`src/rtl/fib_pkg.sv`:
```
// Shared types and constants for the Fibonacci sequencer.
package fib_pkg;

    typedef enum logic {
        IDLE = 1'b0,
        RUN  = 1'b1
    } state_e;

    localparam int DEF_WIDTH = 32;
    localparam int DEF_CNT_W = 8;

    // Seed terms F0 and F1.
    localparam int A0 = 0;
    localparam int B0 = 1;

endpackage

```
`src/rtl/fib_step_core.sv`:
```
// Step-enabled Fibonacci datapath: a holds the current term, b the next one.
// The overflow flags follow the terms so the flag presented with a term
// reflects every wrap up to and including that term.
module fib_step_core
    import fib_pkg::*;
#(
    parameter int WIDTH = DEF_WIDTH
) (
    input  logic             clk,
    input  logic             rst_n,
    input  logic             load,
    input  logic             step,
    output logic [WIDTH-1:0] a,
    output logic             ovf_a
);

    logic [WIDTH-1:0] a_q, a_d;
    logic [WIDTH-1:0] b_q, b_d;
    logic             ovf_a_q, ovf_a_d;
    logic             ovf_b_q, ovf_b_d;
    logic [WIDTH:0]   sum;

    // Next-term computation; load re-seeds and wins over step.
    always_comb begin
        a_d     = a_q;
        b_d     = b_q;
        ovf_a_d = ovf_a_q;
        ovf_b_d = ovf_b_q;
        sum     = {1'b0, a_q} + {1'b0, b_q};
        if (load) begin
            a_d     = WIDTH'(A0);
            b_d     = WIDTH'(B0);
            ovf_a_d = 1'b0;
            ovf_b_d = 1'b0;
        end else if (step) begin
            a_d     = b_q;
            b_d     = sum[WIDTH-1:0];
            ovf_a_d = ovf_b_q;
            ovf_b_d = ovf_a_q | ovf_b_q | sum[WIDTH];
        end
    end

    // Term and flag registers.
    always_ff @(posedge clk or negedge rst_n) begin
        if (!rst_n) begin
            a_q     <= WIDTH'(A0);
            b_q     <= WIDTH'(B0);
            ovf_a_q <= 1'b0;
            ovf_b_q <= 1'b0;
        end else begin
            a_q     <= a_d;
            b_q     <= b_d;
            ovf_a_q <= ovf_a_d;
            ovf_b_q <= ovf_b_d;
        end
    end

    assign a     = a_q;
    assign ovf_a = ovf_a_q;

endmodule

```
`src/rtl/fib_seq_ctrl.sv`:
```
// Command-driven sequencer: accepts a term count, streams that many
// Fibonacci terms over a valid/ready port, then pulses done.
// All outputs decode from registered state, so out_valid never depends
// combinationally on out_ready.
module fib_seq_ctrl
    import fib_pkg::*;
#(
    parameter int WIDTH = DEF_WIDTH,
    parameter int CNT_W = DEF_CNT_W
) (
    input  logic             clk,
    input  logic             rst_n,
    input  logic             cmd_valid,
    output logic             cmd_ready,
    input  logic [CNT_W-1:0] cmd_count,
    input  logic             cmd_abort,
    output logic             out_valid,
    input  logic             out_ready,
    output logic [WIDTH-1:0] out_data,
    output logic             out_last,
    output logic             out_ovf,
    output logic             busy,
    output logic             done
);

    state_e           state_q, state_d;
    logic [CNT_W-1:0] rem_q, rem_d;
    logic             done_q, done_d;
    logic             core_load;
    logic             core_step;
    logic [WIDTH-1:0] core_a;
    logic             core_ovf;

    fib_step_core #(
        .WIDTH (WIDTH)
    ) u_core (
        .clk   (clk),
        .rst_n (rst_n),
        .load  (core_load),
        .step  (core_step),
        .a     (core_a),
        .ovf_a (core_ovf)
    );

    // Next-state, counter and done decode. A zero-count command is
    // acknowledged with done only; abort still honours a same-cycle transfer.
    always_comb begin
        state_d   = state_q;
        rem_d     = rem_q;
        done_d    = 1'b0;
        core_load = 1'b0;
        core_step = 1'b0;
        case (state_q)
            IDLE: begin
                if (cmd_valid) begin
                    if (cmd_count != '0) begin
                        core_load = 1'b1;
                        rem_d     = cmd_count;
                        state_d   = RUN;
                    end else begin
                        done_d = 1'b1;
                    end
                end
            end
            RUN: begin
                if (out_ready) begin
                    core_step = 1'b1;
                    rem_d     = rem_q - CNT_W'(1);
                    if (rem_q == CNT_W'(1)) begin
                        state_d = IDLE;
                        done_d  = 1'b1;
                    end
                end
                if (cmd_abort) begin
                    state_d = IDLE;
                end
            end
            default: state_d = IDLE;
        endcase
    end

    // Control state registers.
    always_ff @(posedge clk or negedge rst_n) begin
        if (!rst_n) begin
            state_q <= IDLE;
            rem_q   <= '0;
            done_q  <= 1'b0;
        end else begin
            state_q <= state_d;
            rem_q   <= rem_d;
            done_q  <= done_d;
        end
    end

    assign busy      = (state_q == RUN);
    assign cmd_ready = (state_q == IDLE);
    assign out_valid = busy;
    assign out_data  = busy ? core_a : '0;
    assign out_ovf   = busy & core_ovf;
    assign out_last  = busy & (rem_q == CNT_W'(1));
    assign done      = done_q;

endmodule

```
`config.mk`:
```
export PLATFORM = ihp-sg13g2
export DESIGN_NAME = fib_seq_ctrl
export DESIGN_NICKNAME = d
export VERILOG_FILES = /design/src/rtl/fib_pkg.sv /design/src/rtl/fib_step_core.sv /design/src/rtl/fib_seq_ctrl.sv
export SDC_FILE = /design/constraint.sdc
export NUM_CORES = 1
export LEC_CHECK = 0
export ABC_CLOCK_PERIOD_IN_PS = 2300
export BUFFER_PORTS_ARGS = -buffer_cell sg13g2_buf_4
export CORE_MARGIN = 20
export CORE_UTILIZATION = 35
export DETAILED_ROUTE_END_ITERATION = 10
export GPL_ROUTABILITY_DRIVEN = 0
export PLACE_DENSITY = 0.54
export SYNTH_ARGS = -nofsm -noshare
export SYNTH_HDL_FRONTEND = slang
export SYNTH_SLANG_ARGS = --single-unit
```
`constraint.sdc`:
```
create_clock -name clk -period 2.3 [get_ports clk]
set_input_delay 0.345 -clock clk [delete_from_list [all_inputs] [get_ports clk]]
set_output_delay 0.345 -clock clk [all_outputs]
set_load 0.05 [all_outputs]
```
**Word level (Yosys, flattened, before mapping)**

Cells that the tools add are included.

- Register bits after elaboration: 76
- Latch bits: 0
- RAM bits: 0
- ROM bits: 0
- Bits of input ports: 13
- Output and inout port bits: 38
- Logic and storage cells: 48
- Memories kept: 0

- Add/sub/neg operators: 2
- $mul: 0
- Div/mod/pow operators: 0
- $lt $le $gt $ge: 0
- Equality and inequality tests: 4
- Shift operators: 0
- Multiplexer cells: 27
- Bitwise gates (word level): 5
- Reduce and logical (&&, ||, !) cells: 3

Operator list:

| cell | count |
|---|---|
| $mux W32 | 5 |
| $add A32 B32 Y33 | 1 |
| $mux W8 | 3 |
| $mux W1 | 16 |
| $pmux W8 S2 | 1 |
| $eq A8 B1 Y1 const B | 1 |
| $reduce_bool A8 Y1 | 1 |
| $sub A8 B1 Y8 const B | 1 |
| $ne A2 B2 Y1 const B | 2 |
| $pmux W1 S2 | 2 |
| $reduce_and A3 Y1 | 1 |
| $and A1 B1 Y1 | 2 |
| $ne A2 B1 Y1 const B | 1 |
| $or A1 B1 Y1 | 2 |
| $reduce_bool A2 Y1 | 1 |
| $not A1 Y1 | 1 |

**Depth between registers and ports, before layout**

Gate-level depths: netlist (run 1).

- Depth in word-level cells: 5
- Gate-level depth with buffers: 14
- Gate-level depth less buffers: 12

**Cells and area by module**

A second synthesis (run 1) with hierarchy kept.

- Cells, all modules: 687
- Area total of the unflattened synthesis: 9,730.1 um2

By module, submodules not included:

| module | times used | cells an instance | area each (um2) | sequential area each (um2) |
|---|---|---|---|---|
| fib_step_core | 1 | 564 | 8,168.1 | 3,233.3 |
| fib_seq_ctrl | 1 | 123 | 1,562.0 | 489.9 |

**Worst setup path after synthesis (run 1)**

OpenSTA, ideal clock, no wires.

- Path type: flip-flop to flip-flop
- From: reg u_core.b_q[0]
- To: reg u_core.b_q[17]
- Setup time: 127 ps
- Arrival time: 1,684 ps
- Required time: 2,173 ps
- Setup slack: 489 ps
- Stages on the path, launching flop included: 14
- Buffers on the path: 1
- Period minus slack after synthesis: 1,811 ps
- Cell sequence: dfrbpq_1 -> nand2b_2 -> o21ai_1 -> a21oi_2 -> o21ai_1 -> a21o_2 -> a21o_1 -> a21o_1 -> buf_2 -> a21o_2 -> a21oi_1 -> or3_1 -> a21o_1 -> a22oi_1

- Cells in the longest elaborated chain, start to end: 3

RTL lines:

| item | RTL line | text |
|---|---|---|
| start: declaration | fib_step_core.sv:18 | `logic [WIDTH-1:0] b_q, b_d;` |
| start signal: assignment | fib_step_core.sv:47 | `b_q <= WIDTH'(B0);` |
| $add A32 B32 Y33 | fib_step_core.sv:29 | `sum = {1'b0, a_q} + {1'b0, b_q};` |
| $mux W32 | fib_step_core.sv:35 | `end else if (step) begin` |
| $mux W32 | fib_step_core.sv:30 | `if (load) begin` |

No other way between the ends. The select of a mux whose other input is x is not followed.
A chain may end at the register's enable or synchronous reset.

**Worst setup path in the final report (run 1)**

- From: reg u_core.b_q[0]
- To: reg u_core.b_q[13]

The elaborated chain is that of the path after synthesis.

==> metrics.txt, run 1 <==
Most common cell on crit path=o21ai_1; Syn Std Cell Area=0.009693 mm2; Finished Core Util=40.98%; clock period minus worst slack=2.104 ns; H-tree depth=4; synthesized flop and latch total=76; worst slew pin tran=0.3298 ns; gr ovfl total=0; max-slew violations=0; I/O Pins=51; initial drt markers=215; Clk pwr share=36.5%; R2R depth=12; Post-Syn Instances=722; Hold Path Stages=3; leakage power figure=1.053 uW; Port Buffer Count=50; drt drc=0; syn_nets=735; share of cells above drive strength 1=10.98%; hold slack=0.2344 ns; Finished Cell Area=0.01106 mm2; Root Buffer=buf_8; initial antenna violation count=0; Comb pwr share=13.3%; Clock Skews=0.004140 ns; vias per cell=6.561; Place WS=0.2100 ns; Metal4 WL=446 um; routed len/inst=25.70 um; NetSw=903.8 uW; die area=0.04261 mm2; post-CTS setup buffers=0; Metal3 wire length=8857 um; fmax=0.4752 GHz; Reg2Reg Launch Point=u_core.b_q[0]; clock tree buffer depth=2; pwr dens=372.6 mW/mm2; Synth Warn #=1; Core Area=0.02699 mm2; Sw Ratio=21.93%; tap cells=0; Post-DP HPWL=15540 um; Num CTS Buffers=17; max incr delay on CP=0.23 ns; Die Y-Extent=206.4 um; number of cell rows=43; wl on Metal2=10810 um; die span in x=206.4 um; vias in the first global route=5114; startpoint types=flop; slew margin rel.=86.85%; largest net degree at the start of global routing=17; setup TNS=0 ns; Worst setup EP type=flop; CTS tree=built; Final setup viols=0; Gates resized, CTS repair=0; final hold vios=0; crit-path max FO=5; Flop pwr share=50.2%; Hold Path Origin=cmd_count[6]; vias=5137; CP cell instances=nand2b_2 > o21ai_1 > a21o_2 > a21oi_2 > o21ai_1 > o21ai_1 > and3_1 > o21ai_1 > a21oi_2 > or3_1 > a21o_1 > a22oi_1; Cell variety after synth=35; crit path DAT=2.28 ns; Area growth syn-to-layout=14.13%; Worst-path clk slew=0.03 ns; total wire length=20120 um; Starting Density=35.91%; slowest CP cell=o21ai_1; cts hold-fix bufs=0; CP Launch Point=u_core.b_q[0]; GRT Resource Usage Total=6.532%; failing checks=max-fanout violations; nets=794; fin worst setup slack=0.1956 ns; maximum vdd drop=7.886 mV; outcome=complete, but fails checks; ANT nets after route=0; first-pass GRT wire length=32230 um; sequential area share after synthesis=38.41%; WS Path Type=flop to flop; Fillers=1713; ant diodes=0; Hold Crit Class=primary input to flop; final worst path period share=91.49%; Max-Cap Viols=0; clk sinks=76; max-fanout violation count=1; RSZ-0062 raised after global routing=false; worst skew pair latency=0.30 ns; Post-DP Area=0.01029 mm2; CP required=2.47 ns; Detailed Routing Iterations Pass 1=4; Mapped Avg Cell Area=13.42 um2; internal power=3216 uW
==> through the flow <==
| stage | total power, uW | instances |
|---|---|---|
| after floorplan | 2452 | 722 |
| after global placement | 2624 | 762 |
| after detailed placement | 2637 | 762 |
| after CTS | 4148 | 783 |
| after global routing | 4281 | 783 |
| final | 4121 | 783 |
==> Yosys cell counts <==
master / instances / area, um2
buf_8: 2 / 47.17
inv_1: 32 / 174.2
a21oi_1: 41 / 372.0
a22oi_1: 12 / 130.2
nor2b_2: 1 / 12.70
a21oi_2: 7 / 101.6
and2_1: 40 / 362.9
or3_1: 12 / 152.4
a21o_2: 4 / 58.06
buf_2: 13 / 117.9
or4_1: 2 / 29.03
a221oi_1: 13 / 188.7
and3_1: 5 / 63.50
xnor2_1: 17 / 246.8
and3_2: 1 / 12.70
nor2_1: 45 / 326.6
xor2_1: 11 / 159.7
nand3b_1: 2 / 25.40
nand4_1: 4 / 43.55
a21o_1: 18 / 228.6
nand2b_2: 1 / 14.52
nand2_1: 79 / 573.4
nor3_1: 12 / 108.9
buf_1: 59 / 428.2
or2_1: 11 / 99.79
nand3_1: 45 / 408.2
dfrbpq_1: 76 / 3723
nor4_1: 10 / 108.9
o21ai_1: 122 / 1107
nor4_2: 2 / 43.55
nor2b_1: 6 / 54.43
and4_1: 1 / 14.52
nand2b_1: 14 / 127.0
nor3_2: 1 / 16.33
nor2_2: 1 / 10.89
==> worst paths after layout <==
path                                  end  slack [ns]
max                        u_core.b_q[13]        0.20
min                              rem_q[6]        0.23
max reg2reg                u_core.b_q[13]        0.20
min reg2reg                  u_core.ovf_a        0.31
max in group asynchronous   u_core.b_q[8]        1.39
min in group asynchronous  u_core.b_q[21]        0.28
==> layout make-up <==
cell class              count  area, um2  area share, %
repair buffers            114       1192          10.78
multi-input cells         540       5202          47.02
flip-flops and latches     76       3723          33.66
inverters                  32      174.2          1.575
clock buffers              17      749.3          6.774
clock inverters             4      21.77         0.1968
==> registers in the layout, summed over array words and instances (netlist names) <==
| signal | count |
|---|---|
| u_core.a | 32 |
| u_core.b_q | 32 |
| rem_q | 8 |
| busy | 1 |
| done | 1 |
| u_core.ovf_a | 1 |
| u_core.ovf_b_q | 1 |
==> per-layer routing <==
| layer | GRT usage (%) | vias to the layer above | part of all wire (%) |
|---|---|---|---|
| Metal1 | - | 2650 | - |
| Metal2 | 16.27 | 2380 | 54 |
| Metal3 | 10.45 | 103 | 44 |
| Metal4 | 0.06329 | 4 | 2.2 |
| Metal5 | 0 | - | 0.060 |
==> critical path, delay by kind of cell (launching register included) <==
family / cells / cell delay, ns
compound gates: 9 / 1.37
flops: 1 / 0.19
simple gates: 3 / 0.43
==> cell usage in the layout (no fill, tap or decap), types with 13 or more instances in the layout <==
| cell | instances |
|---|---|
| nand2b_1 | 14 |
| a221oi_1 | 13 |
| and2_1 | 40 |
| buf_1 | 63 |
| dfrbpq_1 | 76 |
| a21oi_1 | 41 |
| nand2_1 | 79 |
| xnor2_1 | 17 |
| buf_16 | 16 |
| buf_4 | 50 |
| nor2_1 | 45 |
| a21o_1 | 18 |
| inv_1 | 36 |
| o21ai_1 | 122 |
| nand3_1 | 45 |
==> power groups by stage <==
stage               Clock [uW]  Sequential [uW]  Combinational, uW
finish                    1500             2070                549
global route              1580             2090                615
CTS                       1520             2070                556
detailed placement           0             2090                552
global placement             0             2080                545
floorplan                    0             2050                401
==> cell families after synthesis <==
group	after synthesis	share of synthesized area, %
xor+xnor	28	4.193
flops	76	38.41
simple gates	295	26.92
compound gates	217	22.55
buf+inv	106	7.919
Power figures use the tool's default switching activity.
==> run 2: changes to the inputs <==
--- a/config.mk
+++ b/config.mk
@@ -5,6 +5,7 @@
 export SDC_FILE = /design/constraint.sdc
 export NUM_CORES = 1
 export LEC_CHECK = 0
+export ABC_AREA = 1
 export ABC_CLOCK_PERIOD_IN_PS = 2300
 export BUFFER_PORTS_ARGS = -buffer_cell sg13g2_buf_4
 export CORE_MARGIN = 20
==> metrics.txt, run 2 <==
outcome=complete, but fails checks; failing checks=max-fanout violations, negative setup slack; leakage power figure=0.8303 uW (-21%); die area=0.03859 mm2 (-9.4%); clock tree buffer depth=2 (unchanged); top-count cell post-synth=nand2_1; Comb pwr share=21.6% (+8.3 points); Clk pwr share=31.6% (-4.9 points); Sw Ratio=25.61% (+3.7 points); share of cells above drive strength 1=13.23% (+2.2 points); ANT nets after route=0 (unchanged); worst slew pin tran=0.2296 ns (-0.1002 ns); final worst path period share=112.0% (+20 points); fin worst setup slack=-0.2754 ns (-0.4710 ns); NetSw=1267 uW (+40%); slowest CP cell=dfrbpq_2; Synth Warn #=1 (unchanged); cts hold-fix bufs=0 (unchanged); vias=4815 (-6.3%); Post-DP HPWL=12790 um (-18%); RSZ-0062 raised after global routing=true; Hold Crit Class=primary input to flop; Finished Core Util=47.46% (+6.5 points); Core Area=0.02359 mm2 (-13%); most common cell after layout, fill and taps aside=buf_1; Syn Std Cell Area=0.008568 mm2 (-12%); Mapped Avg Cell Area=12.42 um2 (-7.5%); total wire length=17810 um (-12%); crit path DAT=2.75 ns (+0.47 ns); Starting Density=36.32% (+0.42 points); gr ovfl total=0 (unchanged); Max-Cap Viols=0 (unchanged); ant diodes=0 (unchanged); syn_nets=703 (-4.4%); max-slew violations=0 (unchanged); crit-path max FO=2 (-3); Flop pwr share=46.9% (-3.3 points); final hold vios=0 (unchanged); Cell variety after synth=24 (-31%); maximum vdd drop=7.292 mV (-7.5%); vias in the first global route=4916 (-3.9%); GRT Resource Usage Total=6.385% (-0.15 points); Yosys top cell area share=43.46% (+5.0 points); Die Y-Extent=196.5 um (-4.8%); startpoint types=flop; clock period minus worst slack=2.575 ns (+0.4710 ns); Detailed Routing Iterations Pass 1=4 (unchanged); largest net degree at the start of global routing=17 (unchanged); vias per cell=5.309 (-19%); initial antenna violation count=0 (unchanged); tap cells=0 (unchanged); H-tree depth=4 (unchanged); max incr delay on CP=0.19 ns (-0.04 ns); internal power=3681 uW (+14%); routed len/inst=19.63 um (-24%); nets=908 (+14%); Synth Flop Type=dfrbpq_1; Top Family by Delay on Critical Path=simple AND/OR/NAND/NOR gates; Worst-path clk slew=0.03 ns (about the same); WS Path Type=flop to flop; slew margin rel.=90.84% (+4.0 points); Num CTS Buffers=17 (unchanged); pwr dens=442.1 mW/mm2 (+19%); CP required=2.48 ns (about the same); top cells by count, synth=nand2_1, inv_1, o21ai_1, dfrbpq_1, nor2_1; clk sinks=76 (unchanged); Worst Path Buf+Inv=14 (+14); sequential area share after synthesis=43.46% (+5.0 points); worst skew pair latency=0.30 ns (about the same); Worst setup EP type=flop; max-fanout violation count=1 (unchanged); die span in x=196.5 um (-4.8%); Final setup viols=8 (+8); first-pass GRT wire length=28990 um (-10%); Place WS=-0.1847 ns (-0.3947 ns); synthesized flop and latch total=76 (unchanged); Root Buffer=buf_8; initial drt markers=132 (-39%); fmax=0.3883 GHz (-18%); I/O Pins=51 (unchanged); top cells by area, synth=dfrbpq_1, nand2_1, o21ai_1, inv_1, nor2_1; Post-Syn Instances=690 (-4.4%); Port Buffer Count=50 (unchanged); commonest cells after routing, fill and taps aside=buf_1, nand2_1, inv_1; Area growth syn-to-layout=30.66%; drt drc=0 (unchanged); Clock Skews=0.004487 ns (+0.0003471 ns); largest area contributor in the netlist=dfrbpq_1; hold slack=0.2137 ns (-0.02071 ns); CTS tree=built; number of cell rows=40 (-7.0%)
[run 2: cell count changes in the layout (fill, tap and decap cells not counted), sizes merged, moves of 13 or more]
cell    before  now
a21o        22    2
a21oi       48   34
a221oi      13    0
and2        40    2
buf        131  234
inv         36  132
nand2       79  192
nand3       45   30
nor2        46   63
o21ai      122   82
[run 2: area by class of cell]
type	count	area [um2]
timing repair buffer	207	1882
inverter	128	702.2
clock inverter	4	21.77
sequential	76	3730
fill	1482	12390
multi-input combinational	465	4037
clock buffer	27	821.9
[run 2: path summary, 6_finish.rpt]
check	to	cells after the start	slack, ns	start
setup / recovery	u_core.b_q[17]	33	-0.28	u_core.b_q[0]
hold / removal	done	3	0.21	cmd_valid
setup reg to reg	u_core.b_q[17]	33	-0.28	u_core.b_q[0]
hold reg to reg	u_core.b_q[20]	2	0.31	u_core.b_q[20]
max in group asynchronous	u_core.b_q[30]	4	1.38	rst_n
min in group asynchronous	u_core.b_q[20]	1	0.26	rst_n
[run 2: power by group through the flow]
stage	Combinational (uW)	Sequential, uW	Clock [uW]
finish	1070	2320	1560
global route	1190	2350	1640
CTS	1060	2320	1590
detailed placement	1040	2330	0
global placement	1030	2320	0
floorplan	718	2310	0
[run 2: tightest hold or removal path, delay by kind of cell]
family,cells,cell delay (ns)
buffers and inverters,1,0.06
AO/OA/AOI/OAI,1,0.04
AND/OR/NAND/NOR,1,0.04
[run 2: stage by stage]
step / total power [uW] / setup TNS (ns) / cells / area [um2]
final: 4950 / -1.289 / 907 / 11190
after global routing: 5175 / -4.270 / 907 / 11190
after CTS: 4967 / -0.8409 / 925 / 11300
after detailed placement: 3374 / -0.8425 / 809 / 9791
after global placement: 3354 / -0.4852 / 809 / 9791
after floorplan: 3025 / -0.1490 / 690 / 8571
[run 2: logic make-up after synthesis]
logic type	count (synthesis)	share of synthesized area [%]
xor+xnor	14	2.372
simple gates	330	31.05
compound gates	121	12.96
buf+inv	149	10.17
flops	76	43.46
[run 2: repair_timing]
action,CTS,global route
gates resized for setup,14,9
pin swaps,4,2
setup buffers,85,3
endpoints found under the setup margin,7,16
[run 2: layer usage]
metal / routed length [um] / vias to the layer above / global-route usage, %
Metal1: - / 2612 / -
Metal2: 9550 / 2113 / 15.73
Metal3: 7780 / 90 / 10.23
Metal4: 474 / 0 / 0.2059
Metal5: 0 / - / 0
==> run 3: changes to the inputs <==
--- a/config.mk
+++ b/config.mk
@@ -15,4 +15,5 @@
 export PLACE_DENSITY = 0.54
 export SYNTH_ARGS = -nofsm -noshare
 export SYNTH_HDL_FRONTEND = slang
+export SYNTH_HIERARCHICAL = 1
 export SYNTH_SLANG_ARGS = --single-unit
==> metrics.txt, run 3 <==
outcome=complete, but fails checks; failing checks=max-fanout violations, negative setup slack; Hold Crit Class=primary input to asynchronous set/reset pin; initial antenna violation count=0 (unchanged); Final setup viols=7 (-1); most common cell after layout, fill and taps aside=nand2_1; tap cells=0 (unchanged); top-count cell post-synth=nand2_1; maximum vdd drop=8.343 mV (+14%); internal power=4227 uW (+15%); Clk pwr share=24.9% (-6.7 points); max-fanout violation count=1 (unchanged); syn_nets=713 (+1.4%); top cells by area, synth=dfrbpq_1, nand2_1, o21ai_1, inv_1, nand2_2; Synth Flop Type=dfrbpq_1; Worst-path clk slew=0.03 ns (about the same); fin worst setup slack=-0.1683 ns (+0.1071 ns); Cell variety after synth=25 (+4.2%); vias=4656 (-3.3%); Finished Cell Area=0.01110 mm2 (-0.84%); Post-DP Area=0.009874 mm2 (+0.85%); Die Y-Extent=199.0 um (+1.3%); drt drc=0 (unchanged); fmax=0.4051 GHz (+4.3%); Comb pwr share=31.6% (+10 points); crit path DAT=2.65 ns (-0.10 ns); nets=885 (-2.5%); top cells by count, synth=nand2_1, inv_1, dfrbpq_1, o21ai_1, nand2_2; Detailed Routing Iterations Pass 1=5 (+1); Max-Cap Viols=0 (unchanged); routed len/inst=19.38 um (-1.3%); Synth Warn #=4 (+3); max incr delay on CP=0.19 ns (about the same); commonest cells after routing, fill and taps aside=nand2_1, buf_1, inv_1; first-pass GRT wire length=28260 um (-2.5%); Clock Skews=0.005443 ns (+0.0009554 ns); Post-Syn Instances=700 (+1.4%); max-slew violations=0 (unchanged); I/O Pins=51 (unchanged); leakage power figure=0.8950 uW (+7.8%); Finished Core Util=45.22% (-2.2 points); crit-path max FO=3 (+1); slowest CP cell=dfrbpq_2; Metal2 Resource Use GR=14.68% (-1.0 points); final hold vios=0 (unchanged); startpoint types=flop; H-tree depth=4 (unchanged); largest area contributor in the netlist=dfrbpq_1; Flop pwr share=43.6% (-3.3 points); ant diodes=0 (unchanged); RSZ-0062 raised after global routing=true; vias per cell=5.327 (+0.35%); worst slew pin tran=0.2655 ns (+0.03583 ns); CP required=2.48 ns (about the same); Yosys top cell area share=42.08% (-1.4 points); initial drt markers=167 (+27%); ANT nets after route=0 (unchanged); Reg2Reg Launch Point=u_core/b_q[0]; Port Buffer Count=50 (unchanged); synthesized flop and latch total=76 (unchanged); FF-to-FF End=u_core/b_q[30]; largest net degree at the start of global routing=17 (unchanged); r2r setup slk=-0.17 ns (+0.11 ns); number of cell rows=41 (+2.5%); Most common cell on crit path=nand2_2; vias in the first global route=4959 (+0.87%); total wire length=16940 um (-4.9%); R2R depth=35 (+6.1%); Starting Density=36.04% (-0.28 points); clock tree buffer depth=2 (unchanged); clock period minus worst slack=2.468 ns (-0.1071 ns); die area=0.03960 mm2 (+2.6%); CTS tree=built; Post-DP HPWL=12600 um (-1.5%); Syn Std Cell Area=0.008847 mm2 (+3.3%); slew margin rel.=89.41% (-1.4 points); Worst setup EP type=flop; hold slack=0.2536 ns (+0.03995 ns); Mapped Avg Cell Area=12.64 um2 (+1.8%); GRT Resource Usage Total=6.086% (-0.30 points); final worst path period share=107.3% (-4.7 points); pwr dens=544.2 mW/mm2 (+23%); WS Path Type=flop to flop; die span in x=199.0 um (+1.3%); share of cells above drive strength 1=16.13% (+2.9 points); grt Metal3 use=9.712% (-0.52 points); sequential area share after synthesis=42.08% (-1.4 points); Sw Ratio=30.01% (+4.4 points); gr ovfl total=0 (unchanged); Area growth syn-to-layout=25.47%; gr busiest metal=Metal2; worst skew pair latency=0.30 ns (about the same); Core Area=0.02455 mm2 (+4.1%); NetSw=1813 uW (+43%); clk sinks=76 (unchanged); Root Buffer=buf_8; GR Util Metal4=0.5657% (+0.36 points); Num CTS Buffers=17 (unchanged)
[run 3: cell count changes after synthesis, sizes merged, moves of 4 or more]
cell    delta
nand2     +53
o21ai      -9
inv       -12
a21oi      -5
xor2      +10
nor2b      -4
nand2b     +9
nor2      -14
nand3      -8
nand3b     -4
[run 3: critical path, delay by kind of cell (launching register included)]
kind | cells | cell delay [ns]
buffers and inverters | 2 | 0.10
xor gates and xnor gates | 1 | 0.09
and+or+nand+nor | 31 | 1.84
DFF | 1 | 0.19
AOI/OAI and AO/OA | 1 | 0.14
[run 3: metal layers]
layer | routed length, um | part of all wire, %
Metal2 | 8987 | 53
Metal3 | 7477 | 44
Metal4 | 473 | 2.8
Metal5 | 0 | 0
[run 3: repair_timing]
action / in CTS / in global routing
hold buffers: 0 / 0
setup buffers: 79 / 6
resized for setup: 5 / 3
pin swaps: 5 / 10
endpoints found under the setup margin: 3 / 13
hold endpoints to repair: 0 / 0
cloned: 0 / 0
[run 3: cell type report]
cell class / count / area [um2]
Inverter: 116 / 665.9
Clock inverter: 4 / 21.77
Timing Repair Buffer: 172 / 1613
Fill cell: 1581 / 13450
Sequential cell: 76 / 3727
Multi-Input combinational cell: 489 / 4324
Clock buffer: 17 / 749.3
[run 3: power by group through the flow]
stage / clock network [uW] / registers (uW) / logic, uW
floorplan: 0 / 2590 / 1280
global placement: 0 / 2640 / 1710
detailed placement: 0 / 2650 / 1710
CTS: 1530 / 2640 / 1910
global route: 1580 / 2680 / 2150
finish: 1500 / 2630 / 1910
[run 3: logic make-up after synthesis]
| logic type | after synthesis | synth area share [%] |
|---|---|---|
| AND/OR/NAND/NOR | 361 | 33.92 |
| buffers and inverters | 135 | 9.290 |
| AO/OA/AOI/OAI | 103 | 10.60 |
| flip-flops | 76 | 42.08 |
| XOR/XNOR | 25 | 4.102 |
[run 3: metrics by stage]
stage                     setup TNS (ns)  total power (uW)  setup WS, ns  instances
final                            -0.6800              6041       -0.1683        874
after global placement                 0              4351      0.006229        794
after detailed placement        -0.09263              4360      -0.04356        794
after floorplan                        0              3868       0.07680        700
after CTS                        -0.2799              6080      -0.05365        894
after global routing              -3.123              6415       -0.4460        874
[run 3: worst max path at each step]
stage,startpoint,end,slack [ns]
floorplan,u_core/b_q[0],u_core/b_q[30],0.08
finish,u_core/b_q[0],u_core/b_q[30],-0.17
CTS,u_core/b_q[0],u_core/b_q[30],-0.05
global placement,u_core/b_q[0],u_core/b_q[31],0.006
global route,u_core/b_q[0],u_core/b_q[30],-0.45
detailed placement,u_core/b_q[0],u_core/b_q[30],-0.04
